This design was run with a modified .lib file in place of the original IHP SG13G2 PDK's. Gate delays, capacitances and power were changed (see the excerpt below), so these are not the results of the original IHP SG13G2. The PDK's .lef, .gds and wire RC files are unchanged.

===== src/rtl/cpu_mem_access_master_pkg.sv =====
// Shared definitions for the CPU-side memory access master.
// Holds the default widths, the default timeout and the FSM state encoding
// used by cpu_mem_access_master and its timeout counter.
package cpu_mem_access_master_pkg;

  localparam int DEF_ADDR_WIDTH = 8;
  localparam int DEF_DATA_WIDTH = 16;
  localparam int DEF_LEN_WIDTH  = 4;
  localparam int DEF_TO_WIDTH   = 8;
  localparam int DEF_TO_CYCLES  = 200;

  typedef enum logic [2:0] {
    ST_IDLE  = 3'd0,  // waiting for a host command
    ST_FETCH = 3'd1,  // waiting for the next write-data beat
    ST_REQ   = 3'd2,  // request outstanding at the controller
    ST_RSP   = 3'd3,  // read beat presented to the host
    ST_GAP   = 3'd4,  // mandatory low cycle on cpuMemReq between words
    ST_DONE  = 3'd5   // completion pulse
  } state_e;

endpackage


===== src/rtl/cpu_mem_access_master_timeout.sv =====
// cpu_mem_timeout_cnt: cycle counter that watches an outstanding request.
// Ports:
//   clk, rst  - core clock, synchronous active-high reset
//   clear     - force the count back to zero (has priority over enable)
//   enable    - count one cycle
//   expire    - high while enabled and the count has reached TO_CYCLES-1
module cpu_mem_timeout_cnt
  import cpu_mem_access_master_pkg::*;
#(
  parameter int TO_WIDTH  = DEF_TO_WIDTH,
  parameter int TO_CYCLES = DEF_TO_CYCLES
) (
  input  logic clk,
  input  logic rst,
  input  logic clear,
  input  logic enable,
  output logic expire
);

  logic [TO_WIDTH-1:0] cnt_q, cnt_d;

  // NOTE: every signal written in an always_comb gets a default on its first
  // line, so no path through the block leaves it unassigned (no latch).
  always_comb begin
    cnt_d = cnt_q;
    if (clear) begin
      cnt_d = '0;
    end else if (enable) begin
      cnt_d = cnt_q + TO_WIDTH'(1);
    end
  end

  // NOTE: state registers use non-blocking assignments only, so every flop
  // samples the pre-edge value of every other flop.
  always_ff @(posedge clk) begin
    if (rst) begin
      cnt_q <= '0;
    end else begin
      cnt_q <= cnt_d;
    end
  end

  assign expire = enable && (cnt_q == TO_WIDTH'(TO_CYCLES - 1));

endmodule


===== src/rtl/cpu_mem_access_master.sv =====
// cpu_mem_access_master: turns host block commands (start address + length)
// into single-word cpuMemReq/cpuMemAck transactions on the CPU-side port of a
// dual-port memory controller.
// Ports:
//   clockCore, resetCore           - core clock, synchronous active-high reset
//   cmdValid/cmdReady/cmdRd/cmdAddr/cmdLen
//                                  - host command; burst is cmdLen+1 words
//   wdValid/wdReady/wdData         - write-data beats from the host
//   rspValid/rspReady/rspData/rspLast
//                                  - read-data beats to the host
//   doneValid/doneErr              - completion pulse, doneErr = timeout abort
//   staleAck                       - sticky flag: ack with no request pending
//   cpuMemReq/Rd/Addr/WrData       - request side of the controller port
//   cpuMemAck/cpuMemRdData         - completion side of the controller port
module cpu_mem_access_master
  import cpu_mem_access_master_pkg::*;
#(
  parameter int ADDR_WIDTH = DEF_ADDR_WIDTH,
  parameter int DATA_WIDTH = DEF_DATA_WIDTH,
  parameter int LEN_WIDTH  = DEF_LEN_WIDTH,
  parameter int TO_WIDTH   = DEF_TO_WIDTH,
  parameter int TO_CYCLES  = DEF_TO_CYCLES
) (
  input  logic                  clockCore,
  input  logic                  resetCore,
  input  logic                  cmdValid,
  output logic                  cmdReady,
  input  logic                  cmdRd,
  input  logic [ADDR_WIDTH-1:0] cmdAddr,
  input  logic [LEN_WIDTH-1:0]  cmdLen,
  input  logic                  wdValid,
  output logic                  wdReady,
  input  logic [DATA_WIDTH-1:0] wdData,
  output logic                  rspValid,
  input  logic                  rspReady,
  output logic [DATA_WIDTH-1:0] rspData,
  output logic                  rspLast,
  output logic                  doneValid,
  output logic                  doneErr,
  output logic                  staleAck,
  output logic                  cpuMemReq,
  output logic                  cpuMemRd,
  output logic [ADDR_WIDTH-1:0] cpuMemAddr,
  output logic [DATA_WIDTH-1:0] cpuMemWrData,
  input  logic                  cpuMemAck,
  input  logic [DATA_WIDTH-1:0] cpuMemRdData
);

  state_e                state_q, state_d;
  logic                  rd_q, rd_d;
  logic [ADDR_WIDTH-1:0] addr_q, addr_d;
  logic [LEN_WIDTH-1:0]  beat_cnt_q, beat_cnt_d;
  logic [DATA_WIDTH-1:0] wr_data_q, wr_data_d;
  logic [DATA_WIDTH-1:0] rsp_data_q, rsp_data_d;
  logic                  err_q, err_d;
  logic                  stale_q, stale_d;

  logic to_clear, to_enable, to_expire;
  logic cmd_accept;

  // The counter only runs while a request is outstanding; an ack restarts it
  // so the next word gets a full timeout window.
  assign to_enable = (state_q == ST_REQ);
  assign to_clear  = (state_q != ST_REQ) || cpuMemAck;

  cpu_mem_timeout_cnt #(
    .TO_WIDTH  (TO_WIDTH),
    .TO_CYCLES (TO_CYCLES)
  ) u_timeout (
    .clk    (clockCore),
    .rst    (resetCore),
    .clear  (to_clear),
    .enable (to_enable),
    .expire (to_expire)
  );

  assign cmd_accept = cmdValid && cmdReady;

  always_comb begin
    state_d    = state_q;
    rd_d       = rd_q;
    addr_d     = addr_q;
    beat_cnt_d = beat_cnt_q;
    wr_data_d  = wr_data_q;
    rsp_data_d = rsp_data_q;
    err_d      = err_q;
    // Any ack that does not complete an outstanding request is flagged and
    // otherwise ignored.
    stale_d    = stale_q || (cpuMemAck && (state_q != ST_REQ));

    unique case (state_q)
      ST_IDLE: begin
        if (cmd_accept) begin
          rd_d       = cmdRd;
          addr_d     = cmdAddr;
          beat_cnt_d = cmdLen;
          err_d      = 1'b0;
          state_d    = cmdRd ? ST_REQ : ST_FETCH;
        end
      end
      ST_FETCH: begin
        if (wdValid) begin
          wr_data_d = wdData;
          state_d   = ST_REQ;
        end
      end
      ST_REQ: begin
        // Ack is checked first so an ack on the expiry cycle completes normally.
        if (cpuMemAck) begin
          if (rd_q) begin
            rsp_data_d = cpuMemRdData;
            state_d    = ST_RSP;
          end else begin
            state_d = ST_GAP;
          end
        end else if (to_expire) begin
          err_d   = 1'b1;
          state_d = ST_DONE;
        end
      end
      ST_RSP: begin
        if (rspReady) begin
          state_d = ST_GAP;
        end
      end
      ST_GAP: begin
        if (beat_cnt_q == '0) begin
          state_d = ST_DONE;
        end else begin
          addr_d     = addr_q + ADDR_WIDTH'(1);
          beat_cnt_d = beat_cnt_q - LEN_WIDTH'(1);
          state_d    = rd_q ? ST_REQ : ST_FETCH;
        end
      end
      ST_DONE: begin
        state_d = ST_IDLE;
      end
      default: begin
        state_d = ST_IDLE;
      end
    endcase
  end

  always_ff @(posedge clockCore) begin
    if (resetCore) begin
      state_q    <= ST_IDLE;
      rd_q       <= 1'b0;
      addr_q     <= '0;
      beat_cnt_q <= '0;
      wr_data_q  <= '0;
      rsp_data_q <= '0;
      err_q      <= 1'b0;
      stale_q    <= 1'b0;
    end else begin
      state_q    <= state_d;
      rd_q       <= rd_d;
      addr_q     <= addr_d;
      beat_cnt_q <= beat_cnt_d;
      wr_data_q  <= wr_data_d;
      rsp_data_q <= rsp_data_d;
      err_q      <= err_d;
      stale_q    <= stale_d;
    end
  end

  // cmdReady is masked during reset so every output reads 0 while resetCore
  // is held, and no command can be accepted on a reset edge.
  assign cmdReady     = (state_q == ST_IDLE) && !resetCore;
  assign wdReady      = (state_q == ST_FETCH);
  assign rspValid     = (state_q == ST_RSP);
  assign rspLast      = rspValid && (beat_cnt_q == '0);
  assign rspData      = rsp_data_q;
  assign doneValid    = (state_q == ST_DONE);
  assign doneErr      = doneValid && err_q;
  assign staleAck     = stale_q;
  // Request is decoded from the state register, so it is glitch-free and
  // drops in the cycle after the ack (or expiry).
  assign cpuMemReq    = (state_q == ST_REQ);
  assign cpuMemRd     = rd_q;
  assign cpuMemAddr   = addr_q;
  assign cpuMemWrData = wr_data_q;

endmodule


===== config.mk =====
export PLATFORM = ihp-sg13g2
export DESIGN_NAME = cpu_mem_access_master
export DESIGN_NICKNAME = d
export VERILOG_FILES = /design/src/rtl/cpu_mem_access_master_pkg.sv /design/src/rtl/cpu_mem_access_master_timeout.sv /design/src/rtl/cpu_mem_access_master.sv
export SDC_FILE = /design/constraint.sdc
export NUM_CORES = 1
export LEC_CHECK = 0
export ABC_CLOCK_PERIOD_IN_PS = 1650
export BUFFER_PORTS_ARGS = -buffer_cell sg13g2_buf_2
export CAP_MARGIN = 20
export CORE_UTILIZATION = 45
export DETAILED_ROUTE_END_ITERATION = 16
export LIB_FILES = /design/modified/sg13g2_stdcell_typ_1p20V_25C.lib
export MAX_ROUTING_LAYER = Metal4
export PLACE_DENSITY = 0.75
export SYNTH_ARGS = -nofsm -noshare
export SYNTH_HDL_FRONTEND = slang
export SYNTH_SLANG_ARGS = --single-unit

===== constraint.sdc =====
create_clock -name clockCore -period 1.65 [get_ports clockCore]
set_clock_uncertainty 0.15 [all_clocks]
set_input_delay 0.165 -clock clockCore [delete_from_list [all_inputs] [get_ports clockCore]]
set_output_delay 0.165 -clock clockCore [all_outputs]
set_load 0.03 [all_outputs]

===== ihp-sg13g2_excerpts/config.mk =====
# From ihp-sg13g2/config.mk (excerpt)
# The design's config.mk overrides what is set with ?=.
export DONT_USE_CELLS += \
sg13g2_lgcp_1 \
sg13g2_sighold \
sg13g2_slgcp_1 \
sg13g2_dfrbp_2
export IO_PLACER_V ?= Metal2
export IO_PLACER_H ?= Metal3
export CORE_MARGIN ?= 17.5
export PLACE_DENSITY ?= 0.65
export MIN_ROUTING_LAYER    ?= Metal2
export MAX_ROUTING_LAYER    ?= Metal5

===== ihp-sg13g2_excerpts/tech.lef =====
# From ihp-sg13g2/lef/sg13g2_tech.lef (excerpt)
LAYER Metal1
  TYPE ROUTING ;
  DIRECTION HORIZONTAL ;
  PITCH 0.42 ;
  WIDTH 0.16 ;
END Metal1
LAYER Metal2
  TYPE ROUTING ;
  DIRECTION VERTICAL ;
  PITCH 0.48 ;
  WIDTH 0.20 ;
END Metal2
LAYER Metal3
  TYPE ROUTING ;
  DIRECTION HORIZONTAL ;
  PITCH 0.42 ;
  WIDTH 0.20 ;
END Metal3
LAYER Metal4
  TYPE ROUTING ;
  DIRECTION VERTICAL ;
  PITCH 0.48 ;
  WIDTH 0.20 ;
END Metal4
LAYER Metal5
  TYPE ROUTING ;
  DIRECTION HORIZONTAL ;
  PITCH 0.42 ;
  WIDTH 0.20 ;
END Metal5
# From ihp-sg13g2/lef/sg13g2_stdcell.lef (excerpt)
SITE CoreSite
  CLASS CORE ;
  SIZE 0.48 BY 3.78 ;
END CoreSite

===== ihp-sg13g2_excerpts/setRC.tcl =====
# From ihp-sg13g2/setRC.tcl (excerpt)
# Resistance in kohm and capacitance in pF, per um of wire. Final timing uses extracted values instead.
set_layer_rc -layer Metal2 -resistance 2.53519E-03 -capacitance 1.69121E-04
set_layer_rc -layer Metal3 -resistance 1.54329E-03 -capacitance 1.82832E-04
set_layer_rc -layer Metal4 -resistance 6.31424E-04 -capacitance 1.66454E-04
set_layer_rc -layer Metal5 -resistance 6.84051E-04 -capacitance 8.57431E-05
set_wire_rc -signal -resistance 2.07259E-03 -capacitance 1.73072E-04
set_wire_rc -clock -resistance 2.48603E-03 -capacitance 1.44812E-04

===== ihp-sg13g2_excerpts/modified/cells.lib =====
/* modified .lib (not the original values) */
/* Excerpt of the modified library that the flow read. It holds, for a selection of cell families,
   the type with the most instances after synthesis. It also covers part of the worst setup path
   after layout. Delay tables are given for some arcs of that path, cut to the rows and columns near
   its slews and loads. Of an arc's conditions, only those that set its delay on the path are kept.
   The other tables are samples, cut to their first index points. Other cells, attributes and tables
   are omitted. */
/* /design/modified/sg13g2_stdcell_typ_1p20V_25C.lib (modified) */
library (sg13g2_stdcell_typ_1p20V_25C) {
  delay_model : table_lookup;
  capacitive_load_unit (1,pf);
  leakage_power_unit : "1pW";
  time_unit : "1ns";
  voltage_unit : "1V";
  input_threshold_pct_fall : 50;
  input_threshold_pct_rise : 50;
  nom_voltage : 1.2;
  output_threshold_pct_fall : 50;
  output_threshold_pct_rise : 50;
  slew_lower_threshold_pct_fall : 20;
  slew_lower_threshold_pct_rise : 20;
  slew_upper_threshold_pct_fall : 80;
  slew_upper_threshold_pct_rise : 80;
  power_lut_template (POWER_7x7ds1) {
    variable_1 : input_transition_time;
    variable_2 : total_output_net_capacitance;
  }
  lu_table_template (TIMING_DELAY_7x7ds1) {
    variable_1 : input_net_transition;
    variable_2 : total_output_net_capacitance;
  }
  power_lut_template (passive_POWER_7x1ds1) {
    variable_1 : input_transition_time;
  }
  cell (sg13g2_a21o_1) {
    area : 12.7008;
    pin (X) {
      direction : "output";
      function : "((A1*A2)+B1)";
      timing () {
        related_pin : "A2";
        timing_sense : positive_unate;
        timing_type : combinational;
        when : "!B1";
        cell_fall (TIMING_DELAY_7x7ds1) {
          index_1 ("0.0186, 0.0966, 0.174");
          index_2 ("0.001, 0.0234");
          values ( \
            "0.0774258, 0.127075", \
            "0.101489, 0.151645", \
            "0.118236, 0.169452" \
          );
        }
      }
    }
    pin (A1) {
      direction : "input";
      capacitance : 0.00228277;
    }
    pin (A2) {
      direction : "input";
      capacitance : 0.00235817;
    }
    pin (B1) {
      direction : "input";
      capacitance : 0.00221057;
    }
  }
  cell (sg13g2_a21oi_1) {
    area : 9.072;
    cell_leakage_power : 153.399;
    pin (Y) {
      direction : "output";
      function : "!((A1*A2)+B1)";
      internal_power () {
        related_pin : "B1";
        rise_power (POWER_7x7ds1) {
          index_1 ("0.0186, 0.0966");
          index_2 ("0.001, 0.0234, 0.039");
          values ( \
            "0.00143311, 0.00171904, 0.00169266", \
            "0.00139512, 0.00156001, 0.0015907" \
          );
        }
      }
    }
    pin (A1) {
      direction : "input";
      capacitance : 0.00253169;
    }
    pin (A2) {
      direction : "input";
      capacitance : 0.00256157;
    }
    pin (B1) {
      direction : "input";
      capacitance : 0.00241776;
    }
  }
  cell (sg13g2_and2_1) {
    area : 9.072;
    cell_leakage_power : 214.672;
    pin (X) {
      direction : "output";
      function : "(A*B)";
      timing () {
        related_pin : "B";
        timing_sense : positive_unate;
        timing_type : combinational;
        cell_rise (TIMING_DELAY_7x7ds1) {
          index_1 ("0.174, 0.3294, 0.6408");
          index_2 ("0.0234, 0.039, 0.0648");
          values ( \
            "0.189816, 0.232645, 0.302986", \
            "0.222086, 0.264838, 0.335137", \
            "0.270466, 0.312761, 0.382981" \
          );
        }
      }
    }
    pin (A) {
      direction : "input";
      capacitance : 0.00269511;
    }
    pin (B) {
      direction : "input";
      capacitance : 0.00268829;
    }
  }
  cell (sg13g2_buf_1) {
    area : 7.2576;
    cell_leakage_power : 188.642;
    pin (X) {
      direction : "output";
      function : "A";
      timing () {
        related_pin : "A";
        timing_sense : positive_unate;
        timing_type : combinational;
        cell_rise (TIMING_DELAY_7x7ds1) {
          index_1 ("0.0966, 0.174");
          index_2 ("0.001, 0.0234, 0.039");
          values ( \
            "0.0622307, 0.111921, 0.144656", \
            "0.077841, 0.128084, 0.160757" \
          );
        }
      }
    }
    pin (A) {
      direction : "input";
      capacitance : 0.00226339;
    }
  }
  cell (sg13g2_dfrbpq_1) {
    area : 48.9888;
    cell_leakage_power : 837.246;
    pin (Q) {
      direction : "output";
      function : "IQ";
      timing () {
        related_pin : "CLK";
        timing_sense : non_unate;
        timing_type : rising_edge;
        cell_fall (TIMING_DELAY_7x7ds1) {
          index_1 ("0.0186, 0.0966, 0.174");
          index_2 ("0.0234, 0.039, 0.0648");
          values ( \
            "0.259306, 0.302226, 0.373065", \
            "0.306098, 0.349188, 0.419989", \
            "0.337413, 0.380456, 0.451235" \
          );
        }
      }
    }
    pin (CLK) {
      direction : "input";
      capacitance : 0.00210496;
      internal_power () {
        rise_power (passive_POWER_7x1ds1) {
          index_1 ("0.0186, 0.0966, 0.174");
          values ( \
            "0.00629668, 0.00607648, 0.00609153" \
          );
        }
      }
    }
    pin (D) {
      direction : "input";
      capacitance : 0.00107891;
    }
    pin (RESET_B) {
      direction : "input";
      capacitance : 0.00386586;
    }
    ff (IQ,IQN) {
      clear : "RESET_B'";
      clocked_on : "CLK";
      next_state : "D";
    }
  }
  cell (sg13g2_inv_1) {
    area : 5.4432;
    cell_leakage_power : 138.607;
    pin (Y) {
      direction : "output";
      function : "!(A)";
      timing () {
        related_pin : "A";
        timing_sense : negative_unate;
        timing_type : combinational;
        cell_rise (TIMING_DELAY_7x7ds1) {
          index_1 ("0.0186, 0.0966");
          index_2 ("0.001, 0.0234");
          values ( \
            "0.0158348, 0.0653706", \
            "0.0306717, 0.0980818" \
          );
        }
      }
    }
    pin (A) {
      direction : "input";
      capacitance : 0.00249468;
    }
  }
  cell (sg13g2_mux2_1) {
    area : 18.144;
    cell_leakage_power : 497.605;
    pin (X) {
      direction : "output";
      function : "(!S*A0)+(S*A1)";
      timing () {
        related_pin : "A0";
        timing_sense : positive_unate;
        timing_type : combinational;
        cell_rise (TIMING_DELAY_7x7ds1) {
          index_1 ("0.0186, 0.0966");
          index_2 ("0.001, 0.0234, 0.039");
          values ( \
            "0.0660981, 0.125182, 0.16232", \
            "0.0958103, 0.155173, 0.192392" \
          );
        }
      }
    }
    pin (A0) {
      direction : "input";
      capacitance : 0.00272494;
    }
    pin (A1) {
      direction : "input";
      capacitance : 0.00282692;
    }
    pin (S) {
      direction : "input";
      capacitance : 0.0049493;
    }
  }
  cell (sg13g2_nand2_1) {
    area : 7.2576;
    cell_leakage_power : 156.804;
    pin (Y) {
      direction : "output";
      function : "!(A*B)";
      internal_power () {
        related_pin : "B";
        rise_power (POWER_7x7ds1) {
          index_1 ("0.0186, 0.0966, 0.174");
          index_2 ("0.001, 0.0234, 0.039");
          values ( \
            "0.00138107, 0.00148553, 0.00146805", \
            "0.00127306, 0.00138915, 0.00139283", \
            "0.00135543, 0.00134549, 0.00137176" \
          );
        }
      }
    }
    pin (A) {
      direction : "input";
      capacitance : 0.00300137;
    }
    pin (B) {
      direction : "input";
      capacitance : 0.00309724;
    }
  }
  cell (sg13g2_nand4_1) {
    area : 10.8864;
    pin (Y) {
      direction : "output";
      function : "!(A*B*C*D)";
      timing () {
        related_pin : "C";
        timing_sense : negative_unate;
        timing_type : combinational;
        cell_fall (TIMING_DELAY_7x7ds1) {
          index_1 ("0.0966, 0.174");
          index_2 ("0.001, 0.0234");
          values ( \
            "0.132098, 0.361749", \
            "0.154681, 0.394594" \
          );
        }
      }
    }
    pin (A) {
      direction : "input";
      capacitance : 0.00298587;
    }
    pin (B) {
      direction : "input";
      capacitance : 0.00313075;
    }
    pin (C) {
      direction : "input";
      capacitance : 0.00315023;
    }
    pin (D) {
      direction : "input";
      capacitance : 0.00311931;
    }
  }
  cell (sg13g2_nor2_1) {
    area : 7.2576;
    cell_leakage_power : 149.262;
    pin (Y) {
      direction : "output";
      function : "!(A+B)";
      timing () {
        related_pin : "B";
        timing_sense : negative_unate;
        timing_type : combinational;
        cell_rise (TIMING_DELAY_7x7ds1) {
          index_1 ("0.0966, 0.174, 0.3294");
          index_2 ("0.001, 0.0234, 0.039");
          values ( \
            "0.0740642, 0.258049, 0.372594", \
            "0.0897562, 0.30029, 0.41647", \
            "0.111171, 0.37448, 0.502671" \
          );
        }
      }
    }
    pin (A) {
      direction : "input";
      capacitance : 0.00316231;
    }
    pin (B) {
      direction : "input";
      capacitance : 0.00303582;
    }
  }
  cell (sg13g2_o21ai_1) {
    area : 9.072;
    cell_leakage_power : 263.411;
    pin (Y) {
      direction : "output";
      function : "!((A1+A2)*B1)";
      timing () {
        related_pin : "A1";
        timing_sense : negative_unate;
        timing_type : combinational;
        cell_rise (TIMING_DELAY_7x7ds1) {
          index_1 ("0.0186, 0.0966, 0.174");
          index_2 ("0.001, 0.0234, 0.039");
          values ( \
            "0.0581521, 0.194555, 0.287956", \
            "0.082953, 0.222748, 0.316395", \
            "0.0990791, 0.246876, 0.340865" \
          );
        }
      }
    }
    pin (A1) {
      direction : "input";
      capacitance : 0.00377614;
    }
    pin (A2) {
      direction : "input";
      capacitance : 0.00374147;
    }
    pin (B1) {
      direction : "input";
      capacitance : 0.00359479;
    }
  }
  cell (sg13g2_or3_1) {
    area : 12.7008;
    cell_leakage_power : 271.888;
    pin (X) {
      direction : "output";
      function : "(A+B+C)";
      timing () {
        related_pin : "A";
        timing_sense : positive_unate;
        timing_type : combinational;
        cell_rise (TIMING_DELAY_7x7ds1) {
          index_1 ("0.0186, 0.0966, 0.174");
          index_2 ("0.001, 0.0234");
          values ( \
            "0.0671387, 0.137485", \
            "0.10966, 0.180416", \
            "0.138569, 0.210461" \
          );
        }
      }
    }
    pin (A) {
      direction : "input";
      capacitance : 0.0020235;
    }
    pin (B) {
      direction : "input";
      capacitance : 0.00197155;
    }
    pin (C) {
      direction : "input";
      capacitance : 0.0018744;
    }
  }
  cell (sg13g2_tiehi) {
    area : 7.2576;
    cell_leakage_power : 91.7444;
    pin (L_HI) {
      direction : "output";
      function : "1";
    }
  }
  cell (sg13g2_xor2_1) {
    area : 14.5152;
    cell_leakage_power : 212.54;
    pin (X) {
      direction : "output";
      function : "(A^B)";
      timing () {
        related_pin : "A";
        timing_sense : non_unate;
        timing_type : combinational;
        cell_rise (TIMING_DELAY_7x7ds1) {
          index_1 ("0.0186, 0.0966, 0.174");
          index_2 ("0.001, 0.0234");
          values ( \
            "0.0446319, 0.144907", \
            "0.0663781, 0.170063", \
            "0.079686, 0.191239" \
          );
        }
      }
    }
    pin (A) {
      direction : "input";
      capacitance : 0.00499838;
    }
    pin (B) {
      direction : "input";
      capacitance : 0.00446798;
    }
  }
}

# results with the modified .lib
==> After elaboration in Yosys (flattened, before gate mapping) <==
Index checks and enable logic that the tools add are counted.
Widths: inputs -> output; s select.
{ "op_classes": {"mux": 20, "eq_ne": 14, "n_addsub": 3, "reduce_logical": 20} }
{ "op_table": {"columns": ["operator", "count"], "rows": [
  ["$mux 3", 7],
  ["$add 8x1->8 const B", 2],
  ["$mux 8", 2],
  ["$pmux 8 s2", 1],
  ["$pmux 3 s5", 1],
  ["$ne 2x2->1 const B", 5],
  ["$eq 8x8->1 const B", 1],
  ["$mux 4", 2],
  ["$pmux 4 s2", 1],
  ["$reduce_and 4->1", 2],
  ["$eq 3x2->1 const B", 2],
  ["$eq 3x3->1 const B", 2],
  ["$logic_and 1x1->1", 6],
  ["$reduce_and 3->1", 2],
  ["$logic_not 4->1", 1],
  ["$mux 2", 2],
  ["$reduce_and 2->1", 2],
  ["$reduce_bool 2->1", 2],
  ["$sub 4x1->4 const B", 1],
  ["$eq 3x1->1 const B", 1],
  ["$logic_not 3->1", 1],
  ["$mux 1", 3],
  ["$ne 3x2->1 const B", 1],
  ["$ne 3x3->1 const B", 1],
  ["other kinds (5)", 6]
]} }
{ "totals": {"input_bits": 51, "register_bits": 58, "output_inout_bits": 49} }

==> Longest topological paths before layout <==
{ "logic_depth": {"word_depth": 5, "ltp_mapped": 7} }

==> Modules after synthesis <==
Synthesis repeated with hierarchy kept, for this count alone.
{ "unflattened": {"hier_cells": 339, "hier_area_um2": 5363.2} }
{ "by_module_without_submodules": {"columns": ["module", "cells_each", "area_per_inst_um2", "n_inst", "seq_area_each_um2"], "rows": [
  ["cpu_mem_access_master", 297, 4624.8, 1, 2449.4],
  ["cpu_mem_timeout_cnt", 42, 738.5, 1, 391.9]
]} }

==> Least setup slack after synthesis <==
Ideal clock, no wire load.
{ "synth_timing": {"path_kind": "reg2reg", "start": "reg state_q[0]", "end": "reg wr_data_q[0], in the netlist cpuMemWrData[0]", "required_time_ps": 1352, "path_stages_with_launch": 7, "arrival_ps": 1290, "path_slack_ps": 62, "path_buffers": 1, "path_cell_list": "dfrbpq_1 > nor2b_1 > nor2b_1 > nand2_2 > buf_1 > nand2_1 > a21oi_1"} }
{ "synth_via": {"elab_chain_len": 2} }
{ "synth_rtl": {"columns": ["item", "line", "text"], "rows": [
  ["start: declaration", "cpu_mem_access_master.sv:49", "state_e state_q, state_d;"],
  ["start signal: assignment", "cpu_mem_access_master.sv:155", "state_q <= state_d;"],
  ["$eq 3x1->1", null, null],
  ["net wdReady", "cpu_mem_access_master.sv:32", "output logic wdReady,"],
  ["$reduce_and 2->1 (no line)", null, null],
  ["end signal: assignment", "cpu_mem_access_master.sv:159", "wr_data_q <= wr_data_d;"],
  ["end: declaration", "cpu_mem_access_master.sv:53", "logic [DATA_WIDTH-1:0] wr_data_q, wr_data_d;"]
]} }
The timed path passes the listed nets, and every way through them passes these cells.
A chain may end at the register's enable or synchronous reset.

==> Worst setup path in the final report <==
{ "layout_timing": {"start": "reg state_q[1]", "end": "reg addr_q[7], in the netlist cpuMemAddr[7]"} }
{ "layout_via": {"elab_chain_len": 5, "elab_cells_between_ends": 9} }
{ "layout_rtl": {"columns": ["item", "line", "text"], "rows": [
  ["$logic_not 3->1", "cpu_mem_access_master.sv:91, cpu_mem_access_master.sv:168", null],
  ["$logic_and 1x1->1", "cpu_mem_access_master.sv:168", "assign cmdReady = (state_q == ST_IDLE) && !resetCore;"],
  ["$logic_and 1x1->1", "cpu_mem_access_master.sv:77", "assign cmd_accept = cmdValid && cmdReady;"],
  ["$ne 2x2->1 (no line)", null, null],
  ["$reduce_and 3->1 (no line)", null, null],
  ["end signal: assignment", "cpu_mem_access_master.sv:157", "addr_q <= addr_d;"],
  ["end: declaration", "cpu_mem_access_master.sv:51", "logic [ADDR_WIDTH-1:0] addr_q, addr_d;"]
]} }
Several ways; a longest one is shown, not always the timed one.

==> Cells and area after synthesis, for the excerpt's cell types <==
{ "synth_cells_by_type": {"columns": ["cell_type", "count", "area_um2"], "rows": [
  ["nand2_1", 80, 580.6],
  ["dfrbpq_1", 58, 2841.4],
  ["a21oi_1", 48, 435.5],
  ["nor2_1", 20, 145.2],
  ["o21ai_1", 17, 154.2],
  ["buf_1", 15, 108.9],
  ["and2_1", 14, 127.0],
  ["inv_1", 9, 49.0],
  ["xor2_1", 5, 72.6],
  ["nand4_1", 4, 43.5],
  ["mux2_1", 3, 54.4],
  ["a21o_1", 3, 38.1],
  ["or3_1", 1, 12.7],
  ["tiehi", 1, 7.3],
  ["types not in the excerpt (15)", 56, 618.6],
  ["all cells", 334, 5288.9]
]} }

==> Worst setup path after layout, arc by arc <==
Loads are pin plus wire capacitance. Wire resistance can move a delay away from a plain table lookup.
{ "layout_launch": {"path_kind": "reg2reg", "launch_clock_arrival_ns": 0.2376} }
{ "layout_path_arcs": {"columns": ["cell_type", "arc", "edges", "input_wire_delay_ns", "input_slew_ns", "load_pF", "arc_delay_ns", "out_arrival_ns"], "rows": [
  ["dfrbpq_1", "CLK to Q", "rise to fall", 0.0000, 0.0225, 0.0338, 0.2901, 0.5277],
  ["nor2_1", "B to Y", "fall to rise", 0.0003, 0.1351, 0.0233, 0.2782, 0.8061],
  ["and2_1", "B to X", "rise to rise", 0.0003, 0.2676, 0.0240, 0.2107, 1.0171],
  ["buf_1", "A to X", "rise to rise", 0.0002, 0.1048, 0.0370, 0.1417, 1.1590],
  ["nand4_1", "C to Y", "rise to fall", 0.0008, 0.1173, 0.0040, 0.1696, 1.3293],
  ["a21o_1", "A2 to X", "fall to fall", 0.0000, 0.1199, 0.0041, 0.1135, 1.4428],
  ["a21oi_1", "A1 to Y", "fall to rise", 0.0000, 0.0241, 0.0019, 0.0414, 1.4843]
]} }
{ "layout_capture": {"arrival_ns": 1.4843, "required_time_ns": 1.5840, "path_slack_ns": 0.0997} }

# results with the modified .lib
==> metrics.csv <==
metric,value,unit
period_minus_slack,1.55,ns
required,1.58,ns
antenna_found_initial,0,
diodes,0,
status,"complete, but fails checks",
synth_xor_area_share,2.20,%
yosysTopAreaCell,dfrbpq_1,
yosys.cell_types.count,29,
dp_hpwl,9190,um
power_density,377,nW/um^2
synth_most_common_cell,nand2_1,
yosys-top-cells-area,"dfrbpq_1, nand2_1, a21oi_1, o21ai_1, nor2_1",
initial_utilization,46.3,%
r2r_end,cpuMemAddr[7]$_SDFFE_PP0P_,
numPlacedInstances,505,
drtAntennaViolNets,0,
cp-start-kind,flop,
portBuffers,99,
netlist.area_leader.share,53.7,%
synth_compound_area_share,13.7,%
crit_chain,nor2_1 > and2_1 > buf_1 > nand4_1 > a21o_1 > a21oi_1,
hold_depth,4,
first_global_vias,2969,
syn_to_final_growth,47.9,%
combPwrFrac,25.1,%
core,11400,sq um
synth-seq-area-share,53.7,%
gp_congestion,0.628,
ff2ff_setup_slack,0.1,ns
yosys.area_share.simple,25.4,%
synth.avg_cell_area,15.8,sq um
worst-path-max-fanout,7,
relSlewSlack,87.1,%
htree_levels,4,
worstMarginPinSlew,0.322,ns
cts_num_sinks,58,
first_pass_iters,4,
drt-vias-per-instance,5.10,
numCtsBuffers,17,
maxCapViolCount,0,
final_hold_viol_count,0,
gr-total-overflow,0,
reg2reg_depth,6,
num_rows,28,
clock_latency,0.24,ns
io_pins,100,
clockPowerShare,31.9,%
p_int,2.00,mW
peakVddDrop,6.20,mV
grtUsageTotal,11.5,%
slowest_stage,dfrbpq_1,
violations,max-fanout violations,
r2r-start,state_q[1]$_SDFFE_PP0P_,
end_kind,flop,
clk_transition_reported_paths,0.02,ns
synthFlopType,dfrbpq_1,
yosys-top-cells-count,"nand2_1, dfrbpq_1, a21oi_1",
synth_comb_area_leader,simple AND/OR/NAND/NOR gates,
routed_wl,12200,um
ys_seq_elements,58,
max_freq,645,MHz
setup_violations,0,
power.leakage,442,nW
critical_path_arrival,1.48,ns
crit_end,cpuMemAddr[7]$_SDFFE_PP0P_,
drv_slew,0,
cts_root_buf,buf_4,
die_area,20600,sq um
fin_nets,616,
sw_frac_of_total,32.1,%
drv_fanout,1,
min_path_type,primary input to flop,
power_frac_seq,43.0,%
crit_start,state_q[1]$_SDFFE_PP0P_,
netlist_area,5290,sq um
fp.dieW,143,um
tritoncts,done,
layout-drive-gt1-share,22.8,%
cts_setup_buffers,0,
route.detailed.drc,0,
routedWlPerCell,21.5,um
drtIter0Drc,173,
cp_slowest_stage_delay,0.29,ns
clockBufferDepth,2,
grt_max_degree,17,
taps,0,
switchingPower,947,uW
yosys_warnings,1,
vias,2900,
grt_pass1_wl,19000,um
syn-instance-count,334,
stdcell_count,569,
muxShareOfSynthArea,1.03,%
holdWs,0.0377,ns
criticalPathCategory,flop to flop,
die_h,143,um
min_period_over_period,94.0,%
## worst min-delay path by stage
stage / startpoint / endpoint
2_1_floorplan: cpuMemAck / staleAck$_SDFF_PP0_
3_3_place_gp: staleAck$_SDFF_PP0_ / staleAck$_SDFF_PP0_
3_5_place_dp: resetCore / cpuMemWrData[7]$_SDFFE_PP0P_
4_1_cts: cmdAddr[3] / cpuMemAddr[3]$_SDFFE_PP0P_
5_1_grt: cmdAddr[3] / cpuMemAddr[3]$_SDFFE_PP0P_
6_report: cmdAddr[3] / cpuMemAddr[3]$_SDFFE_PP0P_
## power by group through the flow
| stage | Clock, mW | Sequential [mW] | Combinational, mW |
|---|---|---|---|
| finish | 0.942 | 1.27 | 0.740 |
| global route | 1.03 | 1.28 | 0.825 |
| CTS | 0.972 | 1.27 | 0.732 |
| detailed placement | 0 | 1.27 | 0.679 |
| global placement | 0 | 1.27 | 0.665 |
| floorplan | 0 | 1.35 | 0.355 |
## area by class of cell
type / instances / area (sq um)
clock buffer: 23 / 435
fill: 578 / 3610
inverter: 9 / 49.0
multi-input combinational: 246 / 2250
sequential: 58 / 2840
tie: 58 / 421
timing repair buffer: 175 / 1830
## registers in the layout, summed over array words and instances (netlist names)
name             count
cpuMemRd             1
cpuMemWrData        16
u_timeout.cnt_q      8
state_q              3
err_q                1
rspData             16
cpuMemAddr           8
staleAck             1
beat_cnt_q           4
## per-layer routing
metal	vias up	wire length (um)	share of wire (%)	global-route usage, %
Metal1	1579	-	-	-
Metal2	1254	6920	57	22.0
Metal3	67	4950	40	12.3
Metal4	0	355	2.9	0
Metal5	-	0	0	-
## cells in the final DEF, fill, tap and decap left out, types with 9 or more instances in the layout
master and instances:
buf_2 101, dfrbpq_1 58, buf_8 16, and2_1 13, inv_1 9, buf_1 39
nor2_1 20, nor3_1 11, a21oi_1 48, nand2_1 79, o21ai_1 17, tiehi 58
dlygate4sd3_1 41
## worst max-delay path, delay by kind of cell (launching register included)
family / cells / cell delay [ns]
DFF: 1 / 0.29
buffers and inverters: 1 / 0.14
AOI/OAI and AO/OA: 2 / 0.15
and+or+nand+nor: 3 / 0.66
## cell families (layout without fill, tap and decap cells)
logic type                after synthesis  count (layout)
other                                   1              58
DFF                                    58              58
muxes                                   3               3
AOI/OAI and AO/OA                      75              75
buffers and inverters                  29             207
xor gates and xnor gates                8               8
and+or+nand+nor                       160             160
## metrics by stage
step | util (%) | setup WS [ns] | TNS [ns] | total power [mW] | cell area (sq um)
after global placement | 58.7 | 0.205 | 0 | 1.94 | 6700
after global routing | 68.4 | -0.0173 | -0.0173 | 3.14 | 7820
after CTS | 68.3 | 0.0334 | 0 | 2.97 | 7810
final | 68.4 | 0.0997 | 0 | 2.95 | 7820
after floorplan | - | 0.0625 | 0 | 1.70 | 5700
after detailed placement | 58.7 | 0.116 | 0 | 1.95 | 6700
## what timing repair did
action,4_1_cts,5_1_grt
setup endpoints to repair,0,4
endpoints found under the hold margin,40,0
gates resized for setup,0,4
hold buffers,41,0
(Power assumes the default switching activity.)
